<file path="src/rtl/seg_scan_decoder.sv">
// Receiver for the multiplexed two-digit 7-segment scan bus.
// Rebuilds the shown value and accepts it after repeated stable frames.
module seg_scan_decoder #(
  parameter int STABLE_SCANS   = 2,
  parameter int TIMEOUT_CYCLES = 1000000
) (
  input  logic       CLK,
  input  logic       N_Reset,
  input  logic [7:0] SEG_COM,
  input  logic [7:0] SEG_DATA,
  output logic [7:0] BCD,
  output logic [6:0] BIN,
  output logic       VALID,
  output logic       LOCKED,
  output logic       ERR
);

  localparam int TW = $clog2(TIMEOUT_CYCLES + 1);
  localparam logic [TW-1:0] TO_MAX  = TW'(TIMEOUT_CYCLES);
  localparam logic [TW-1:0] TO_LAST = TW'(TIMEOUT_CYCLES - 1);
  localparam logic [3:0]    STB     = 4'(STABLE_SCANS);

  logic [7:0]    com_q;
  logic [6:0]    pat_q;
  logic          was_fe;
  logic          got0;
  logic          got1;
  logic [6:0]    ones_pat;
  logic [6:0]    tens_pat;
  logic [3:0]    cnt;
  logic [7:0]    prev_val;
  logic          accepted;
  logic [TW-1:0] to_cnt;

  logic          unused_dp;
  assign unused_dp = SEG_DATA[0];

  // {ok, digit}
  function automatic logic [4:0] seg_dec(input logic [6:0] p);
    case (p)
      7'b1111110: seg_dec = 5'h10;
      7'b0110000: seg_dec = 5'h11;
      7'b1101101: seg_dec = 5'h12;
      7'b1111001: seg_dec = 5'h13;
      7'b0110011: seg_dec = 5'h14;
      7'b1011011: seg_dec = 5'h15;
      7'b1011111: seg_dec = 5'h16;
      7'b1110000: seg_dec = 5'h17;
      7'b1111111: seg_dec = 5'h18;
      7'b1111011: seg_dec = 5'h19;
      default:    seg_dec = 5'h00;
    endcase
  endfunction

  logic       is_fe;
  logic       is_fd;
  logic       fe_entry;
  logic       frame_end;
  logic [4:0] ones_d;
  logic [4:0] tens_d;
  logic       frame_ok;
  logic [7:0] frame_val;
  logic       same;
  logic [3:0] next_cnt;
  logic [6:0] bin_val;

  assign is_fe     = (com_q == 8'hFE);
  assign is_fd     = (com_q == 8'hFD);
  assign fe_entry  = is_fe && !was_fe;
  assign frame_end = fe_entry && got0 && got1;

  // a blank tens digit is a suppressed leading zero
  assign ones_d = seg_dec(ones_pat);
  assign tens_d = (tens_pat == 7'd0) ? 5'h10
                                     : seg_dec(tens_pat);

  assign frame_ok  = ones_d[4] && tens_d[4];
  assign frame_val = {tens_d[3:0], ones_d[3:0]};
  assign same      = (cnt != 4'd0) && (frame_val == prev_val);
  assign next_cnt  = !same ? 4'd1
                   : (cnt == 4'd15) ? 4'd15
                   : cnt + 4'd1;

  assign bin_val = {tens_d[3:0], 3'b000}
                 + {2'b00, tens_d[3:0], 1'b0}
                 + {3'b000, ones_d[3:0]};

  always_ff @(posedge CLK) begin
    if (!N_Reset) begin
      com_q    <= 8'hFF;
      pat_q    <= 7'd0;
      was_fe   <= 1'b0;
      got0     <= 1'b0;
      got1     <= 1'b0;
      ones_pat <= 7'd0;
      tens_pat <= 7'd0;
      cnt      <= 4'd0;
      prev_val <= 8'd0;
      accepted <= 1'b0;
      to_cnt   <= '0;
      BCD      <= 8'd0;
      BIN      <= 7'd0;
      VALID    <= 1'b0;
      LOCKED   <= 1'b0;
      ERR      <= 1'b0;
    end else begin
      com_q  <= SEG_COM;
      pat_q  <= SEG_DATA[7:1];
      was_fe <= is_fe;
      VALID  <= 1'b0;

      unique case (1'b1)
        is_fe:   ones_pat <= pat_q;
        is_fd:   tens_pat <= pat_q;
        default: ;
      endcase

      // entering the ones slot restarts the frame with ones captured
      got0 <= got0 || is_fe;
      got1 <= fe_entry ? 1'b0 : (got1 || is_fd);

      if (frame_end) begin
        to_cnt <= '0;
        if (!frame_ok) begin
          ERR    <= 1'b1;
          cnt    <= 4'd0;
          LOCKED <= 1'b0;
        end else begin
          ERR      <= 1'b0;
          cnt      <= next_cnt;
          prev_val <= frame_val;
          LOCKED   <= (next_cnt >= STB);
          if ((next_cnt == STB) &&
              ((frame_val != BCD) || !accepted)) begin
            BCD      <= frame_val;
            BIN      <= bin_val;
            VALID    <= 1'b1;
            accepted <= 1'b1;
          end
        end
      end else if (to_cnt != TO_MAX) begin
        to_cnt <= to_cnt + 1'b1;
        if (to_cnt == TO_LAST) begin
          LOCKED <= 1'b0;
        end
      end
    end
  end

endmodule

</file>
<file path="config.mk">
export PLATFORM = ihp-sg13g2
export DESIGN_NAME = seg_scan_decoder
export DESIGN_NICKNAME = d
export VERILOG_FILES = /design/src/rtl/seg_scan_decoder.sv
export SDC_FILE = /design/constraint.sdc
export NUM_CORES = 1
export LEC_CHECK = 0
export BUFFER_PORTS_ARGS = -buffer_cell sg13g2_buf_2
export CAP_MARGIN = 20
export CORE_MARGIN = 18
export CORE_UTILIZATION = 30
export CTS_CLUSTER_DIAMETER = 80
export DETAILED_ROUTE_END_ITERATION = 16
export PLACE_DENSITY = 0.53
export SLEW_MARGIN = 5
export SYNTH_ARGS = -nofsm -noshare
export SYNTH_HDL_FRONTEND = slang
export SYNTH_SLANG_ARGS = --single-unit
</file>
<file path="constraint.sdc">
create_clock -name CLK -period 1.7 [get_ports CLK]
set_clock_uncertainty 0.1 [all_clocks]
set_input_delay 0.085 -clock CLK [delete_from_list [all_inputs] [get_ports CLK]]
set_output_delay 0.085 -clock CLK [all_outputs]
set_load 0.03 [all_outputs]
</file>
<file path="ihp-sg13g2_excerpts/config.mk">
# Some lines of ihp-sg13g2/config.mk
# A value set with ?= is a default, which the design's own settings replace.
export DONT_USE_CELLS += \
sg13g2_lgcp_1 \
sg13g2_sighold \
sg13g2_slgcp_1 \
sg13g2_dfrbp_2
export IO_PLACER_V ?= Metal2
export IO_PLACER_H ?= Metal3
export MIN_ROUTING_LAYER    ?= Metal2
export MAX_ROUTING_LAYER    ?= Metal5
</file>
<file path="ihp-sg13g2_excerpts/tech.lef">
# Some lines of ihp-sg13g2/lef/sg13g2_tech.lef
LAYER Metal2
  TYPE ROUTING ;
  DIRECTION VERTICAL ;
  PITCH 0.48 ;
  WIDTH 0.20 ;
END Metal2
LAYER Metal3
  TYPE ROUTING ;
  DIRECTION HORIZONTAL ;
  PITCH 0.42 ;
  WIDTH 0.20 ;
END Metal3
LAYER Metal4
  TYPE ROUTING ;
  DIRECTION VERTICAL ;
  PITCH 0.48 ;
  WIDTH 0.20 ;
END Metal4
LAYER Metal5
  TYPE ROUTING ;
  DIRECTION HORIZONTAL ;
  PITCH 0.42 ;
  WIDTH 0.20 ;
END Metal5
# Some lines of ihp-sg13g2/lef/sg13g2_stdcell.lef
SITE CoreSite
  CLASS CORE ;
  SIZE 0.48 BY 3.78 ;
END CoreSite
</file>
<file path="ihp-sg13g2_excerpts/setRC.tcl">
# Some lines of ihp-sg13g2/setRC.tcl
# Resistance in kohm and capacitance in pF, per um of wire. Final timing uses extracted values instead.
set_layer_rc -layer Metal2 -resistance 2.53519E-03 -capacitance 1.69121E-04
set_layer_rc -layer Metal3 -resistance 1.54329E-03 -capacitance 1.82832E-04
set_layer_rc -layer Metal4 -resistance 6.31424E-04 -capacitance 1.66454E-04
set_layer_rc -layer Metal5 -resistance 6.84051E-04 -capacitance 8.57431E-05
set_wire_rc -signal -resistance 2.07259E-03 -capacitance 1.73072E-04
set_wire_rc -clock -resistance 2.48603E-03 -capacitance 1.44812E-04
</file>
<file path="ihp-sg13g2_excerpts/cells.lib">
/* An excerpt, not the whole library; the values are those that the flow read. Cells: for some kinds
   of gate, the type with the most total area after synthesis (run 1). It also covers part of the
   worst setup path after synthesis (run 1). Delay tables are given for some arcs of that path, cut
   to the rows and columns near its slews and loads. Where several tables fit an arc's edges, the
   slowest sets its delay; tables that set no delay on this path are left out. Everything else is
   left out. */
/* ihp-sg13g2/lib/sg13g2_stdcell_typ_1p20V_25C.lib */
library (sg13g2_stdcell_typ_1p20V_25C) {
  delay_model : table_lookup;
  capacitive_load_unit (1,pf);
  leakage_power_unit : "1pW";
  time_unit : "1ns";
  voltage_unit : "1V";
  input_threshold_pct_fall : 50;
  input_threshold_pct_rise : 50;
  nom_temperature : 25;
  nom_voltage : 1.2;
  output_threshold_pct_fall : 50;
  output_threshold_pct_rise : 50;
  slew_lower_threshold_pct_fall : 20;
  slew_lower_threshold_pct_rise : 20;
  slew_upper_threshold_pct_fall : 80;
  slew_upper_threshold_pct_rise : 80;
  operating_conditions (sg13g2_stdcell_typ_1p20V_25C) {
    process : 1;
    temperature : 25;
    voltage : 1.2;
  }
  lu_table_template (TIMING_DELAY_7x7ds1) {
    variable_1 : input_net_transition;
    variable_2 : total_output_net_capacitance;
  }
  cell (sg13g2_a21oi_1) {
    area : 9.072;
    cell_leakage_power : 114.477;
    pin (Y) {
      direction : "output";
      function : "!((A1*A2)+B1)";
    }
    pin (A1) {
      direction : "input";
      capacitance : 0.00301392;
    }
    pin (A2) {
      direction : "input";
      capacitance : 0.00304949;
    }
    pin (B1) {
      direction : "input";
      capacitance : 0.00287829;
    }
  }
  cell (sg13g2_a221oi_1) {
    area : 14.5152;
    pin (Y) {
      direction : "output";
      function : "!((A1*A2)+(B1*B2)+C1)";
      timing () {
        related_pin : "C1";
        timing_sense : negative_unate;
        timing_type : combinational;
        when : "(!A1 * !A2 * B1 * !B2)";
        cell_fall (TIMING_DELAY_7x7ds1) {
          index_1 ("0.0186, 0.0966");
          index_2 ("0.001, 0.0234");
          values ( \
            "0.0251661, 0.0766591", \
            "0.0502462, 0.123242" \
          );
        }
      }
    }
    pin (A1) {
      direction : "input";
      capacitance : 0.00296655;
    }
    pin (A2) {
      direction : "input";
      capacitance : 0.00300247;
    }
    pin (B1) {
      direction : "input";
      capacitance : 0.00292453;
    }
    pin (B2) {
      direction : "input";
      capacitance : 0.00302059;
    }
    pin (C1) {
      direction : "input";
      capacitance : 0.0028559;
    }
  }
  cell (sg13g2_and4_1) {
    area : 14.5152;
    pin (X) {
      direction : "output";
      function : "(A*B*C*D)";
      timing () {
        related_pin : "C";
        timing_sense : positive_unate;
        timing_type : combinational;
        cell_rise (TIMING_DELAY_7x7ds1) {
          index_1 ("0.0186, 0.0966");
          index_2 ("0.001, 0.0234");
          values ( \
            "0.135677, 0.218892", \
            "0.163985, 0.247489" \
          );
        }
      }
    }
    pin (A) {
      direction : "input";
      capacitance : 0.00236977;
    }
    pin (B) {
      direction : "input";
      capacitance : 0.00249579;
    }
    pin (C) {
      direction : "input";
      capacitance : 0.00249119;
    }
    pin (D) {
      direction : "input";
      capacitance : 0.00249915;
    }
  }
  cell (sg13g2_buf_16) {
    area : 45.36;
    pin (X) {
      direction : "output";
      function : "A";
      timing () {
        related_pin : "A";
        timing_sense : positive_unate;
        timing_type : combinational;
        cell_rise (TIMING_DELAY_7x7ds1) {
          index_1 ("0.0186, 0.0966");
          index_2 ("0.001, 0.3744");
          values ( \
            "0.0559696, 0.129942", \
            "0.09361, 0.168776" \
          );
        }
      }
    }
    pin (A) {
      direction : "input";
      capacitance : 0.0170499;
    }
  }
  cell (sg13g2_dfrbpq_1) {
    area : 48.9888;
    cell_leakage_power : 510.516;
    pin (Q) {
      direction : "output";
      function : "IQ";
      timing () {
        related_pin : "CLK";
        timing_sense : non_unate;
        timing_type : rising_edge;
        cell_rise (TIMING_DELAY_7x7ds1) {
          index_1 ("0.0186, 0.0966");
          index_2 ("0.001, 0.0234, 0.039");
          values ( \
            "0.156312, 0.221556, 0.264872", \
            "0.193883, 0.259702, 0.303134" \
          );
        }
      }
    }
    pin (CLK) {
      direction : "input";
      capacitance : 0.00276968;
    }
    pin (D) {
      direction : "input";
      capacitance : 0.00141962;
    }
    pin (RESET_B) {
      direction : "input";
      capacitance : 0.00508666;
    }
    ff (IQ,IQN) {
      clear : "RESET_B'";
      clocked_on : "CLK";
      next_state : "D";
    }
  }
  cell (sg13g2_nand2_1) {
    area : 7.2576;
    cell_leakage_power : 81.2456;
    pin (Y) {
      direction : "output";
      function : "!(A*B)";
    }
    pin (A) {
      direction : "input";
      capacitance : 0.00288593;
    }
    pin (B) {
      direction : "input";
      capacitance : 0.00297812;
    }
  }
  cell (sg13g2_o21ai_1) {
    area : 9.072;
    pin (Y) {
      direction : "output";
      function : "!((A1+A2)*B1)";
      timing () {
        related_pin : "A2";
        timing_sense : negative_unate;
        timing_type : combinational;
        cell_fall (TIMING_DELAY_7x7ds1) {
          index_1 ("0.0186, 0.0966, 0.174");
          index_2 ("0.001, 0.0234, 0.039");
          values ( \
            "0.0393224, 0.133673, 0.19786", \
            "0.0625656, 0.168741, 0.233757", \
            "0.0752713, 0.197652, 0.26575" \
          );
        }
      }
    }
    pin (A1) {
      direction : "input";
      capacitance : 0.00337155;
    }
    pin (A2) {
      direction : "input";
      capacitance : 0.0033406;
    }
    pin (B1) {
      direction : "input";
      capacitance : 0.00320963;
    }
  }
  cell (sg13g2_xnor2_1) {
    area : 14.5152;
    pin (Y) {
      direction : "output";
      function : "!(A^B)";
      timing () {
        related_pin : "B";
        timing_sense : positive_unate;
        timing_type : combinational;
        when : "A";
        cell_fall (TIMING_DELAY_7x7ds1) {
          index_1 ("0.0186, 0.0966, 0.174, 0.3294");
          index_2 ("0.001, 0.0234, 0.039");
          values ( \
            "0.0719399, 0.16319, 0.226812", \
            "0.103958, 0.197621, 0.261463", \
            "0.124748, 0.219568, 0.283388", \
            "0.154555, 0.252014, 0.315671" \
          );
        }
      }
    }
    pin (A) {
      direction : "input";
      capacitance : 0.00562179;
    }
    pin (B) {
      direction : "input";
      capacitance : 0.00508831;
    }
  }
}
</file>
# == Word-level counts from Yosys, hierarchy flattened ==
# Index checks and enable logic that the tools add are counted.
# W data, S select, Z words.
# totals
reg_bits,83
in_bits,18
out_inout_bits,18
wordCells,83
# classes
add_sub_neg,4
n_lt_le_gt_ge,1
eq_ne,28
muxes,12
bitwise_logic,1
n_reduce_logical,21
# ops
cell,n
$eq A7 B7 Y1 const B,16
$pmux W5 S10,2
$eq A7 B6 Y1 const B,4
$add A20 B1 Y20 const B,1
$eq A20 B20 Y1 const B,1
$ne A20 B20 Y1 const B,1
$eq A8 B8 Y1 const B,2
$mux W4,3
$eq A8 B8 Y1,1
$ne A8 B8 Y1,1
$add A7 B4 Y7,1
$add A7 B5 Y7,1
$logic_not A7 Y1,1
$logic_and A1 B1 Y1,6
$mux W1,6
$reduce_and A3 Y1,2
$mux W5,1
$add A4 B1 Y4 const B,1
$eq A4 B2 Y1 const B,1
$eq A4 B4 Y1 const B,1
$ge A4 B2 Y1 const B,1
$reduce_and A2 Y1,2
$reduce_bool A2 Y1,2
$reduce_bool A4 Y1,1
4 further kinds,8

# == Longest topological paths before layout ==
# Gate-level depths: netlist (run 1).
# logic_depth
depth_word,9
ltp_mapped,12
ltp_nobuf,8

# == Worst setup path after synthesis (run 1) ==
# Ideal clock, no wire load.
# synth_timing
path_type,reg2reg
start,register tens_pat[6]
end,register BCD[0]
setup_time_ps,126
arrival_time_ps,1535
required_ps,1474
path_slack_ps,-61
stages_incl_launch_ff,13
n_path_buf,4
period_less_slack_ps,1761
path_cell_list,dfrbpq_1 -> buf_16 -> and3_2 -> and4_1 -> buf_1 -> a221oi_1 -> xnor2_1 -> nor4_2 -> a21o_1 -> buf_2 -> buf_2 -> o21ai_1 -> a21oi_1
# synth_between
elab_chain_len,9
elab_cells_between_ends,22
cone_classes,eq/ne (13); mux (3); reduce/logical (6)
# synth_rtl
item,line,rtl
"start, declared",29,logic [6:0] tens_pat;
"start signal, assigned",114,is_fd: tens_pat <= pat_q;
$eq A7 B7 Y1 / $eq A7 B6 Y1 (equally long branches),40,case (p)
$pmux W5 S10,40,
$mux W5 *,74,assign tens_d = (tens_pat == 7'd0) ? 5'h10
$eq A8 B8 Y1,79,assign same = (cnt != 4'd0) && (frame_val == prev_val);
$logic_and A1 B1 Y1,79,
$mux W4,80,assign next_cnt = !same ? 4'd1
$eq A4 B2 Y1,133,if ((next_cnt == STB) &&
$logic_and A1 B1 Y1,133,
$reduce_and A3 Y1 (no line) *,--,
"end signal, assigned",135,BCD <= frame_val;
"end, declared",11,"output logic [7:0] BCD,"
# Every way passes the cells marked *; elsewhere a longest branch is shown, timed or not.
# A chain may end at the register's enable or synchronous reset.

# == Worst setup path in the final report (run 1) ==
# layout_timing
start,register tens_pat[4]
end,register BIN[5]
# layout_between
elab_chain_len,9
elab_cells_between_ends,24
cone_classes,add/sub (2); eq/ne (13); mux (3); reduce/logical (6)
# layout_rtl
item,line,rtl
$eq A7 B7 Y1 / $eq A7 B6 Y1 (equally long branches),40,
$pmux W5 S10,40,
$mux W5 *,74,
branches (longest 6 deep; another with $add A7 B5 Y7),--,
"end signal, assigned",136,BIN <= bin_val;
"end, declared",12,"output logic [6:0] BIN,"
# Every way passes the cells marked *.

# == The excerpt's cells in the synthesized netlist (run 1) ==
# synth_cells_by_type
cell_type,n,total_area_um2
dfrbpq_1,82,4017.1
a21oi_1,48,435.5
nand2_1,51,370.1
xnor2_1,23,333.8
o21ai_1,19,172.4
a221oi_1,11,159.7
and4_1,7,101.6
buf_16,2,90.7
types not in the excerpt (28),266,2643.5
total,509,8324.4

# == Worst setup path after synthesis (run 1), arc by arc ==
# Ideal clock, no wire load.
# synth_path_start
path_type,reg2reg
launch_clock_arrival_ns,0.0000
# synth_path_arcs
cell_type,pins,edges,input_transition_ns,load_pF,cell_delay_ns,t_out_ns
dfrbpq_1,CLK to Q,rise to rise,0.0000,0.0173,0.1948,0.1948
buf_16,A to X,rise to rise,0.0798,0.0207,0.0895,0.2843
and3_2,A to X,rise to rise,0.0221,0.0076,0.1264,0.4107
and4_1,C to X,rise to rise,0.0431,0.0023,0.1494,0.5600
buf_1,A to X,rise to rise,0.0363,0.0171,0.1045,0.6645
a221oi_1,C1 to Y,rise to fall,0.0789,0.0159,0.0900,0.7545
xnor2_1,B to Y,fall to fall,0.1422,0.0058,0.1365,0.8910
nor4_2,A to Y,fall to rise,0.0733,0.0088,0.1759,1.0670
a21o_1,A2 to X,rise to rise,0.1386,0.0027,0.1364,1.2034
buf_2,A to X,rise to rise,0.0304,0.0147,0.0828,1.2861
buf_2,A to X,rise to rise,0.0420,0.0347,0.1192,1.4053
o21ai_1,A2 to Y,rise to fall,0.0810,0.0030,0.0674,1.4727
a21oi_1,A1 to Y,fall to rise,0.0573,0.0014,0.0622,1.5348
# synth_capture
arrival_time_ns,1.5348
required_ns,1.4739
path_slack_ns,-0.0610

==> results.sh, run 1 <==
export IMPL_coreArea_mm2=0.0270
export IMPL_maxCapViolations=0
export IMPL_yosysWarnings=1
export IMPL_synth_compound_area_share_pct=10.1
export IMPL_holdCritStartpoint="was_fe"
export IMPL_grt_max_degree=17
export IMPL_period_share_pct=109
export IMPL_fin_ws_ns=-0.154
export IMPL_synth_seq_cells=82
export IMPL_drt_first_iter_violations=187
export IMPL_tritoncts="done"
export IMPL_drc_errors=0
export IMPL_crit_chain="buf_1 > xor2_1 > and4_2 > nor3_2 > buf_2 > o21ai_1 > nand4_1 > buf_1 > a221oi_1 > nor4_2 > nor3_2"
export IMPL_viasPerCell=5.23
export IMPL_synth_common_cells="dfrbpq_1 (82), nand2_1 (51), a21oi_1 (48), nand2b_1 (32)"
export IMPL_synth_simple_area_share_pct=27.0
export IMPL_cp_max_fo=6
export IMPL_syn_inst=509
export IMPL_fp_dieW_um=203
export IMPL_cts_max_level=4
export IMPL_antenna_cells=0
export IMPL_postLayoutCoreUtil_pct=41.6
export IMPL_post_drt_wl_per_cell_um=19.7
export IMPL_ioPinCount=36
export IMPL_vias=4033
export IMPL_taps=0
export IMPL_path_clk_slew_ns=0.03
export IMPL_antenna_found_initial=0
export IMPL_overflow=0
export IMPL_cp_data_required_time_ns=1.78
export IMPL_fin_crit_ns=1.85
export IMPL_dp_cells=700
export IMPL_relSlewSlack_pct=83.0
export IMPL_synth_comb_area_leader="simple AND/OR/NAND/NOR gates"
export IMPL_fin_hold_ws_ns=0.194
export IMPL_cts_sinks=82
export IMPL_cpMaxStageDelayCell="a221oi_1"
export IMPL_cts_made_buffers=17
export IMPL_wirelength_um=15200
export IMPL_place_gp_congestion=0.492
export IMPL_slew_viol_final=0
export IMPL_cts_root_buf="buf_8"
export IMPL_clock_path_buffers=2
export IMPL_cp_startpoint="tens_pat[4]"
export IMPL_drv_fanout=1
export IMPL_rr_startpoint="tens_pat[4]"
export IMPL_setup_worst_path_start_class="flop"
export IMPL_dr_pass1_iters=5
export IMPL_power_density_mw_per_mm2=432
export IMPL_fin_tns_setup_ns=-1.30
export IMPL_syn_area_mm2=0.00832
export IMPL_synthMuxAreaShare_pct=0.218
export IMPL_rsz0062_at_grt="true"
export IMPL_finalSetupViolations=20
export IMPL_synth_top_cell_area_share_pct=48.3
export IMPL_grt_pass1_vias=4160
export IMPL_start_util_pct=30.8
export IMPL_dpl_cell_area_mm2=0.00969
export IMPL_p_total_mw=4.85
export IMPL_layout_drive_gt1_share_pct=16.6
export IMPL_die_height_um=203
export IMPL_ant_nets=0
export IMPL_yosysUniqueCellTypes=36
export IMPL_violations="fanout limit, setup timing"
export IMPL_grt_use_total_pct=5.09
export IMPL_nNetsFinal=777
export IMPL_cp_slowest_stage_delay_ns=0.24
export IMPL_port_buffer_count=34
export IMPL_rows=43
export IMPL_tightest_slew_ns=0.427
export IMPL_grt_pass1_wl_um=24600
export IMPL_hold_path_class="reg2reg"
export IMPL_seq_area_frac_synth_pct=48.3
export IMPL_synth_ff_type="dfrbpq_1"
export IMPL_final_cells=771
export IMPL_yosysMostFrequentCell="dfrbpq_1"
export IMPL_leakage_nw=1040
export IMPL_ir_drop_mv=10.4
export IMPL_hpwl_um=11400
export IMPL_outcome="complete, but fails checks"
export IMPL_end_kind="flop"
export IMPL_yosys_area_top_type="dfrbpq_1"
export IMPL_arrival_ns=1.93
export IMPL_synth_xor_area_share_pct=6.97
export IMPL_die_area_mm2=0.0410
export IMPL_avgSynthCellArea_um2=16.4
export IMPL_synth_area_leaders="dfrbpq_1 (48%), a21oi_1 (5.2%), nand2_1 (4.4%), xnor2_1 (4.0%), nand2b_1 (3.5%)"
export IMPL_crit_type="reg2reg"
export IMPL_pre_cts_ws_ns=-0.165
export IMPL_timing_hold_violations_final=0
export IMPL_design_area_mm2=0.0112
export IMPL_max_freq_mhz=539
export IMPL_syn2layout_area_growth_pct=34.8
export IMPL_clk_latency_ns=0.30
metal layers:
metal   vias to the layer above  global-route usage (%)  wire length, um
Metal5                        -                       0                2
Metal4                        2                  0.0432              281
Metal3                       58                    8.17             6560
Metal2                     1738                    12.7             8370
Metal1                     2235                       -                -
cell type report:
type	count	area (um^2)
clock buffer	17	749
tie	82	595
timing repair buffer	198	1870
inverter	15	81.6
fill	1708	15800
sequential	82	4030
clock inverter	14	76.2
multi-input combinational	363	3820
path summary, 6_finish.rpt:
check             slack [ns]  depth (start not counted)      to
setup / recovery       -0.15                         11  BIN[5]
hold / removal          0.19                          2    got1
setup reg to reg       -0.15                         11  BIN[5]
hold reg to reg         0.19                          2    got1
cells by family (layout without fill, tap and decap cells):
kind of cell    count (synthesis)  after routing
other cells                     1             82
mux                             1              1
xor+xnor                       40             40
buf+inv                        63            244
flops                          82             82
simple gates                  238            238
compound gates                 84             84
layout by cell type, fill, tap and decap left out, types with 8 or more instances in the layout:
| cell | instances |
|---|---|
| inv_1 | 29 |
| tiehi | 82 |
| buf_16 | 17 |
| a221oi_1 | 11 |
| xnor2_1 | 23 |
| buf_1 | 114 |
| nand3_1 | 22 |
| nand2b_1 | 32 |
| buf_8 | 8 |
| nor3_2 | 10 |
| o21ai_1 | 19 |
| nand4_1 | 10 |
| xor2_1 | 17 |
| and3_1 | 10 |
| nand2_1 | 43 |
| nand2_2 | 8 |
| a21oi_1 | 42 |
| dlygate4sd3_1 | 17 |
| nor3_1 | 12 |
| and2_1 | 16 |
| nor2b_1 | 9 |
| buf_2 | 55 |
| dfrbpq_1 | 76 |
| nor2_1 | 27 |
power breakdown:
part	switching, mW	internal [mW]	total, mW
clock network	0.657	1.43	2.09
registers	0.0110	2.63	2.64
logic	0.0646	0.0590	0.124
critical path: cells and delay by family, from the launching register on:
| family | cells | cell delay, ns |
|---|---|---|
| xor+xnor | 1 | 0.10 |
| flops | 1 | 0.23 |
| simple gates | 5 | 0.60 |
| buf+inv | 3 | 0.33 |
| compound gates | 2 | 0.37 |
flip-flops by register name, summed over array words and instances, names as in the netlist:
name / cells
tens_pat: 7
got0: 1
pat_q: 7
got1: 1
prev_val: 8
ERR: 1
VALID: 1
com_q: 8
BIN: 6
cnt: 4
BCD: 8
ones_pat: 7
accepted: 1
was_fe: 1
to_cnt: 20
LOCKED: 1
timing repair:
action / 4_1_cts / 5_1_grt
resized for setup: 22 / 32
pin swaps: 32 / 30
hold buffers: 17 / 0
setup buffers: 20 / 10
hold endpoints to repair: 20 / 0
setup endpoints to repair: 24 / 31
Power figures use the tool's default switching activity.
==> run 2: changes to the inputs <==
Settings changed: ABC_AREA set to 1, CORE_UTILIZATION 30 to 54, PLACE_DENSITY 0.53 to 0.83.
==> run 2 against run 1 <==
  * The run still ends with fanout limit, setup timing unresolved
  * Combinational power is 33% higher
  * Critical path depth is 5 higher
  * Core utilization is 32 points higher
  * Synthesized cell count is 15% higher
  * Register-to-register slack better by 0.03 ns
  * Sequential cell count stayed put
  * Clock power is 39% lower
  * Final area is 2.3% lower
  * Total power is 16% lower
  * Worst setup slack better by 0.035 ns
  * Non-clock buffer count is 28 lower
  * Sequential share of layout area is 1.0 points higher
  * Critical endpoint is now BCD[5]
  * Largest power group unchanged
==> results.sh, run 2 <==
export IMPL_outcome="complete, but fails checks"
export IMPL_violations="fanout limit, setup timing"
export IMPL_syn_area_mm2=0.00817
export IMPL_synth_common_cells="nand2_1 (89), inv_1 (84), dfrbpq_1 (82), nor2_1 (80), o21ai_1 (42)"
export IMPL_yosys_area_top_type="dfrbpq_1"
export IMPL_cp_depth=16
export IMPL_p_total_mw=4.09
export IMPL_fin_crit_ns=1.82
export IMPL_routed_top_layer="Metal5"
export IMPL_wl_metal2_um=9820
export IMPL_arrival_ns=1.93
export IMPL_synth_area_leaders="dfrbpq_1 (49%), nand2_1 (7.9%), nor2_1 (7.1%), inv_1 (5.6%), o21ai_1 (4.7%)"
export IMPL_ir_drop_mv=15.7
export IMPL_drc_errors=0
export IMPL_final_cell_mix="buf_1 (100), inv_1 (90), tiehi (82)"
export IMPL_top_register="to_cnt"
export IMPL_setup_worst_path_start_class="flop"
export IMPL_cp_slowest_stage_delay_ns=0.20
export IMPL_place_gp_congestion=0.495
export IMPL_avgSynthCellArea_um2=14.0
export IMPL_slew_viol_final=0
export IMPL_fin_ws_ns=-0.119
export IMPL_rsz0062_at_grt="true"
export IMPL_mostFrequentLayoutCell="buf_1"
export IMPL_yosysUniqueCellTypes=29
export IMPL_maxCapViolations=0
export IMPL_drv_fanout=1
export IMPL_syn2layout_area_growth_pct=34.2
export IMPL_hpwl_um=11700
export IMPL_power_density_mw_per_mm2=373
export IMPL_nNetsFinal=859
export IMPL_post_drt_wl_per_cell_um=20.9
export IMPL_vias=4733
export IMPL_design_area_mm2=0.0110
export IMPL_clk_latency_ns=0.33
export IMPL_fp_dieW_um=159
export IMPL_synth_seq_cells=82
export IMPL_dr_pass1_iters=5
export IMPL_end_kind="flop"
export IMPL_dpl_cell_area_mm2=0.00951
export IMPL_viasPerCell=5.55
export IMPL_coreArea_mm2=0.0148
export IMPL_layout_drive_gt1_share_pct=20.6
export IMPL_antenna_found_initial=0
export IMPL_tightest_slew_ns=0.242
export IMPL_cpMaxStageDelayCell="dfrbpq_2"
export IMPL_timing_hold_violations_final=0
export IMPL_yosysWarnings=1
export IMPL_metal4_length_um=1440
export IMPL_die_area_mm2=0.0253
export IMPL_relSlewSlack_pct=90.4
export IMPL_cts_sinks=82
export IMPL_leakage_nw=323
export IMPL_wirelength_um=17800
export IMPL_synth_top_cell_area_share_pct=49.2
export IMPL_ant_nets=0
export IMPL_grt_pass1_vias=4469
export IMPL_crit_type="reg2reg"
export IMPL_largest_reg_flops=20
export IMPL_hold_path_class="in2reg"
export IMPL_cp_max_fo=8
export IMPL_grt_max_degree=17
export IMPL_period_share_pct=107
export IMPL_max_freq_mhz=550
export IMPL_taps=0
export IMPL_yosysMostFrequentCell="nand2_1"
export IMPL_path_buf_inv=4
export IMPL_overflow=0
export IMPL_cp_data_required_time_ns=1.81
export IMPL_grt_use_total_pct=9.11
export IMPL_port_buffer_count=34
export IMPL_synth_ff_type="dfrbpq_1"
export IMPL_cpLargestDelayFamily="simple AND/OR/NAND/NOR gates"
export IMPL_reg2reg_depth=16
export IMPL_clock_path_buffers=2
export IMPL_crit_chain="buf_1 > nor2_1 > nand2_1 > nor2_2 > nor2_2 > buf_1 > nand3_1 > nand2_2 > nor2b_1 > nand3_1 > nor3_2 > nand2_2 > buf_8 > buf_8 > o21ai_1 > a21oi_1"
export IMPL_start_util_pct=55.2
export IMPL_rows=32
export IMPL_cts_max_level=4
export IMPL_holdPathStages=3
export IMPL_syn_inst=585
export IMPL_tritoncts="done"
export IMPL_ioPinCount=36
export IMPL_fin_hold_ws_ns=0.176
export IMPL_finalSetupViolations=16
export IMPL_cts_made_buffers=17
export IMPL_drt_first_iter_violations=412
export IMPL_dr_wl_metal3_um=6560
export IMPL_cts_root_buf="buf_4"
export IMPL_die_height_um=159
export IMPL_antenna_cells=0
export IMPL_grt_pass1_wl_um=27200
export IMPL_seq_area_frac_synth_pct=49.2
export IMPL_path_clk_slew_ns=0.04
[run 2: per-stage QoR]
| stage | setup TNS, ns | setup WS, ns | util [%] | instances |
|---|---|---|---|---|
| 6_report | -1.45 | -0.119 | 74.1 | 853 |
| 5_1_grt | -3.79 | -0.233 | 74.1 | 853 |
| 4_1_cts | 0 | 0.00118 | 70.8 | 822 |
| 3_5_place_dp | -0.794 | -0.0788 | 64.2 | 757 |
| 3_3_place_gp | -0.0163 | -0.0163 | 64.2 | 757 |
| 2_1_floorplan | 0 | 0.199 | - | 666 |
[run 2: layout make-up]
cell class	count	area [um^2]
repair buffers	170	1620
inverters	89	515
fillers	604	3840
clock inverters	14	76.2
tie cells	82	595
multi-input cells	399	3720
flip-flops and latches	82	4050
clock buffers	17	392
[run 2: power breakdown]
part / internal (mW) / switching (mW)
combinational: 0.0708 / 0.0936
sequential: 2.63 / 0.0163
clock: 0.734 / 0.540
[run 2: tightest hold or removal path, stage by stage]
cell	delay, ns
dlygate4sd3_1	0.34
buf_2	0.07
nand2b_1	0.05
[run 2: cell families (layout without fill, tap and decap cells)]
| kind of cell | Yosys count | in the layout | synth area share (%) |
|---|---|---|---|
| compound gates | 77 | 77 | 8.62 |
| flops | 82 | 82 | 49.2 |
| other cells | 1 | 82 | 0.0888 |
| buf+inv | 103 | 290 | 7.44 |
| xor+xnor | 13 | 13 | 2.31 |
| simple gates | 309 | 309 | 32.4 |
[run 2: layer usage]
metal / up-vias / GRT usage, %
Metal5: - / 0
Metal2: 2115 / 25.3
Metal3: 250 / 12.3
Metal1: 2366 / -
Metal4: 2 / 0.499
[run 2: what timing repair did]
action                     in CTS  in global routing
pin swaps                      16                 42
setup endpoints to repair      18                 34
resized for setup              19                 64
hold endpoints to repair       26                  0
setup buffers                  14                 31
hold buffers                   20                  0
[run 2: path summary, 6_finish.rpt]
check             endpoint         from  slack, ns
setup reg to reg    BCD[5]  tens_pat[1]      -0.12
setup / recovery    BCD[5]  tens_pat[1]      -0.12
hold / removal    com_q[1]   SEG_COM[1]       0.18
hold reg to reg        ERR          ERR       0.21
==> run 3: changes to the inputs <==
Settings changed: BUFFER_PORTS_ARGS -buffer_cell sg13g2_buf_2 to not set, CORE_UTILIZATION 54 to 56, DONT_BUFFER_PORTS set to 1, PLACE_DENSITY 0.83 to 0.82.
==> run 3 against run 2 <==
  * The flow finishes with violations (hold timing, fanout limit, setup timing)
  * Worst setup slack worse by 0.049 ns
  * First-iteration DRC count is 14% higher
  * Final area is 0.18% lower
  * Maximum frequency is 2.6% lower
  * Largest cell class unchanged
==> results.sh, run 3 (same netlist as run 2, synthesis figures left out) <==
export IMPL_outcome="complete, but fails checks"
export IMPL_violations="hold timing, fanout limit, setup timing"
export IMPL_pre_cts_ws_ns=-0.0824
export IMPL_finalSetupViolations=19
export IMPL_drv_fanout=1
export IMPL_p_total_mw=4.12
export IMPL_die_area_mm2=0.0246
export IMPL_final_cell_mix="inv_1 (88), tiehi (82), dfrbpq_1 (66), buf_1 (66), nand2_1 (63)"
export IMPL_fin_hold_ws_ns=-0.248
export IMPL_fp_dieW_um=157
export IMPL_power_density_mw_per_mm2=376
export IMPL_period_share_pct=110
export IMPL_fillers=521
export IMPL_wirelength_um=19200
export IMPL_ir_drop_mv=6.47
export IMPL_place_gp_congestion=0.503
export IMPL_post_drt_wl_per_cell_um=23.6
export IMPL_dr_pass1_iters=7
export IMPL_top_register="to_cnt"
export IMPL_drc_errors=0
export IMPL_grt_max_degree=46
export IMPL_rows=31
export IMPL_largest_reg_flops=20
export IMPL_maxCapViolations=0
export IMPL_die_height_um=157
export IMPL_grt_pass1_wl_um=27600
export IMPL_taps=0
export IMPL_syn2layout_area_growth_pct=34.0
export IMPL_ctsHoldBuffers=48
export IMPL_postLayoutCoreUtil_pct=77.5
export IMPL_grt_pass1_vias=4223
export IMPL_arrival_ns=1.98
export IMPL_path_clk_slew_ns=0.04
export IMPL_fin_tns_setup_ns=-1.99
export IMPL_ioPinCount=36
export IMPL_slew_viol_final=0
export IMPL_fin_ws_ns=-0.168
export IMPL_ant_nets=0
export IMPL_drt_first_iter_violations=468
export IMPL_vias=4758
export IMPL_cp_max_fo=8
export IMPL_max_freq_mhz=535
export IMPL_rsz0062_at_grt="true"
export IMPL_end_kind="flop"
export IMPL_timing_hold_violations_final=20
export IMPL_cts_sinks=82
export IMPL_tightest_slew_ns=0.320
export IMPL_cts_made_buffers=17
export IMPL_mostFrequentLayoutCell="inv_1"
export IMPL_setup_worst_path_start_class="flop"
export IMPL_antenna_found_initial=0
export IMPL_leakage_nw=288
export IMPL_antenna_cells=0
export IMPL_cp_data_required_time_ns=1.81
export IMPL_overflow=0
export IMPL_hold_path_class="in2reg"
export IMPL_viasPerCell=5.83
export IMPL_cts_root_buf="buf_4"
export IMPL_port_buffer_count=0
export IMPL_crit_type="reg2reg"
export IMPL_relSlewSlack_pct=87.3
export IMPL_layout_drive_gt1_share_pct=20.5
export IMPL_fin_crit_ns=1.87
export IMPL_coreArea_mm2=0.0141
export IMPL_grt_use_total_pct=10.0
export IMPL_cts_max_level=4
export IMPL_tritoncts="done"
export IMPL_clk_latency_ns=0.34
export IMPL_hpwl_um=11000
export IMPL_start_util_pct=57.9
export IMPL_nNetsFinal=822
export IMPL_clock_path_buffers=2
[run 3: cell types whose count changed in the layout (fill, tap and decap cells not counted), sizes merged]
cell,delta
buf,-65
dlygate4sd3,+28
[run 3: final cells by class]
| type | count | area (um^2) | area share (%) |
|---|---|---|---|
| tie | 82 | 595 | 5.44 |
| sequential | 82 | 4050 | 37.0 |
| multi-input combinational | 399 | 3800 | 34.8 |
| inverter | 89 | 526 | 4.81 |
| clock inverter | 14 | 76.2 | 0.696 |
| clock buffer | 17 | 392 | 3.58 |
| timing repair buffer | 133 | 1500 | 13.7 |
[run 3: path summary, 6_finish.rpt]
| kind | startpoint | to | slack (ns) | cells past startpoint |
|---|---|---|---|---|
| worst min-delay path | N_Reset | BIN[6] | -0.25 | 1 |
| worst max-delay path | tens_pat[1] | BCD[1] | -0.17 | 18 |
| worst min register to register | prev_val[0] | prev_val[0] | 0.20 | 2 |
| worst max register to register | tens_pat[1] | BCD[1] | -0.17 | 18 |
[run 3: repair_timing]
| item | 4_1_cts | 5_1_grt |
|---|---|---|
| setup buffers | 11 | 33 |
| endpoints found under the hold margin | 55 | 20 |
| resized for setup | 29 | 83 |
| cloned | 0 | 0 |
| pin swaps | 14 | 50 |
| endpoints found under the setup margin | 18 | 43 |
[run 3: report_power, final]
group          internal, mW  switching (mW)  total, mW
combinational        0.0904          0.0881      0.179
sequential             2.63          0.0176       2.65
clock                 0.735           0.550       1.29
total                  3.46           0.656       4.12
[run 3: per-stage QoR]
step	instances	hold slack [ns]	instance area [um^2]
finish	816	-0.248	10900
global route	816	-0.257	10900
CTS	783	-0.246	10400
detailed placement	693	0.0716	8950
global placement	693	0.0696	8950
floorplan	666	0.0681	8760
[run 3: worst max-delay path, stage by stage (launching register included)]
cell      delay (ns)
dfrbpq_2        0.23
nand2_2         0.07
inv_1           0.05
nand2_1         0.06
nor2_1          0.06
nor2_2          0.13
nand2_2         0.10
buf_2           0.10
nand2_2         0.04
nand2_1         0.08
nor2_1          0.09
nand3_1         0.10
nor2b_1         0.08
nor2_2          0.06
nand2_2         0.05
buf_2           0.10
buf_8           0.08
o21ai_1         0.06
a21oi_1         0.09
[run 3: per-layer routing]
layer	part of all wire (%)	GRT usage (%)	wire, um
Metal2	55	28.7	10500
Metal3	34	12.5	6460
Metal4	12	0.896	2240
Metal5	0.23	0	44
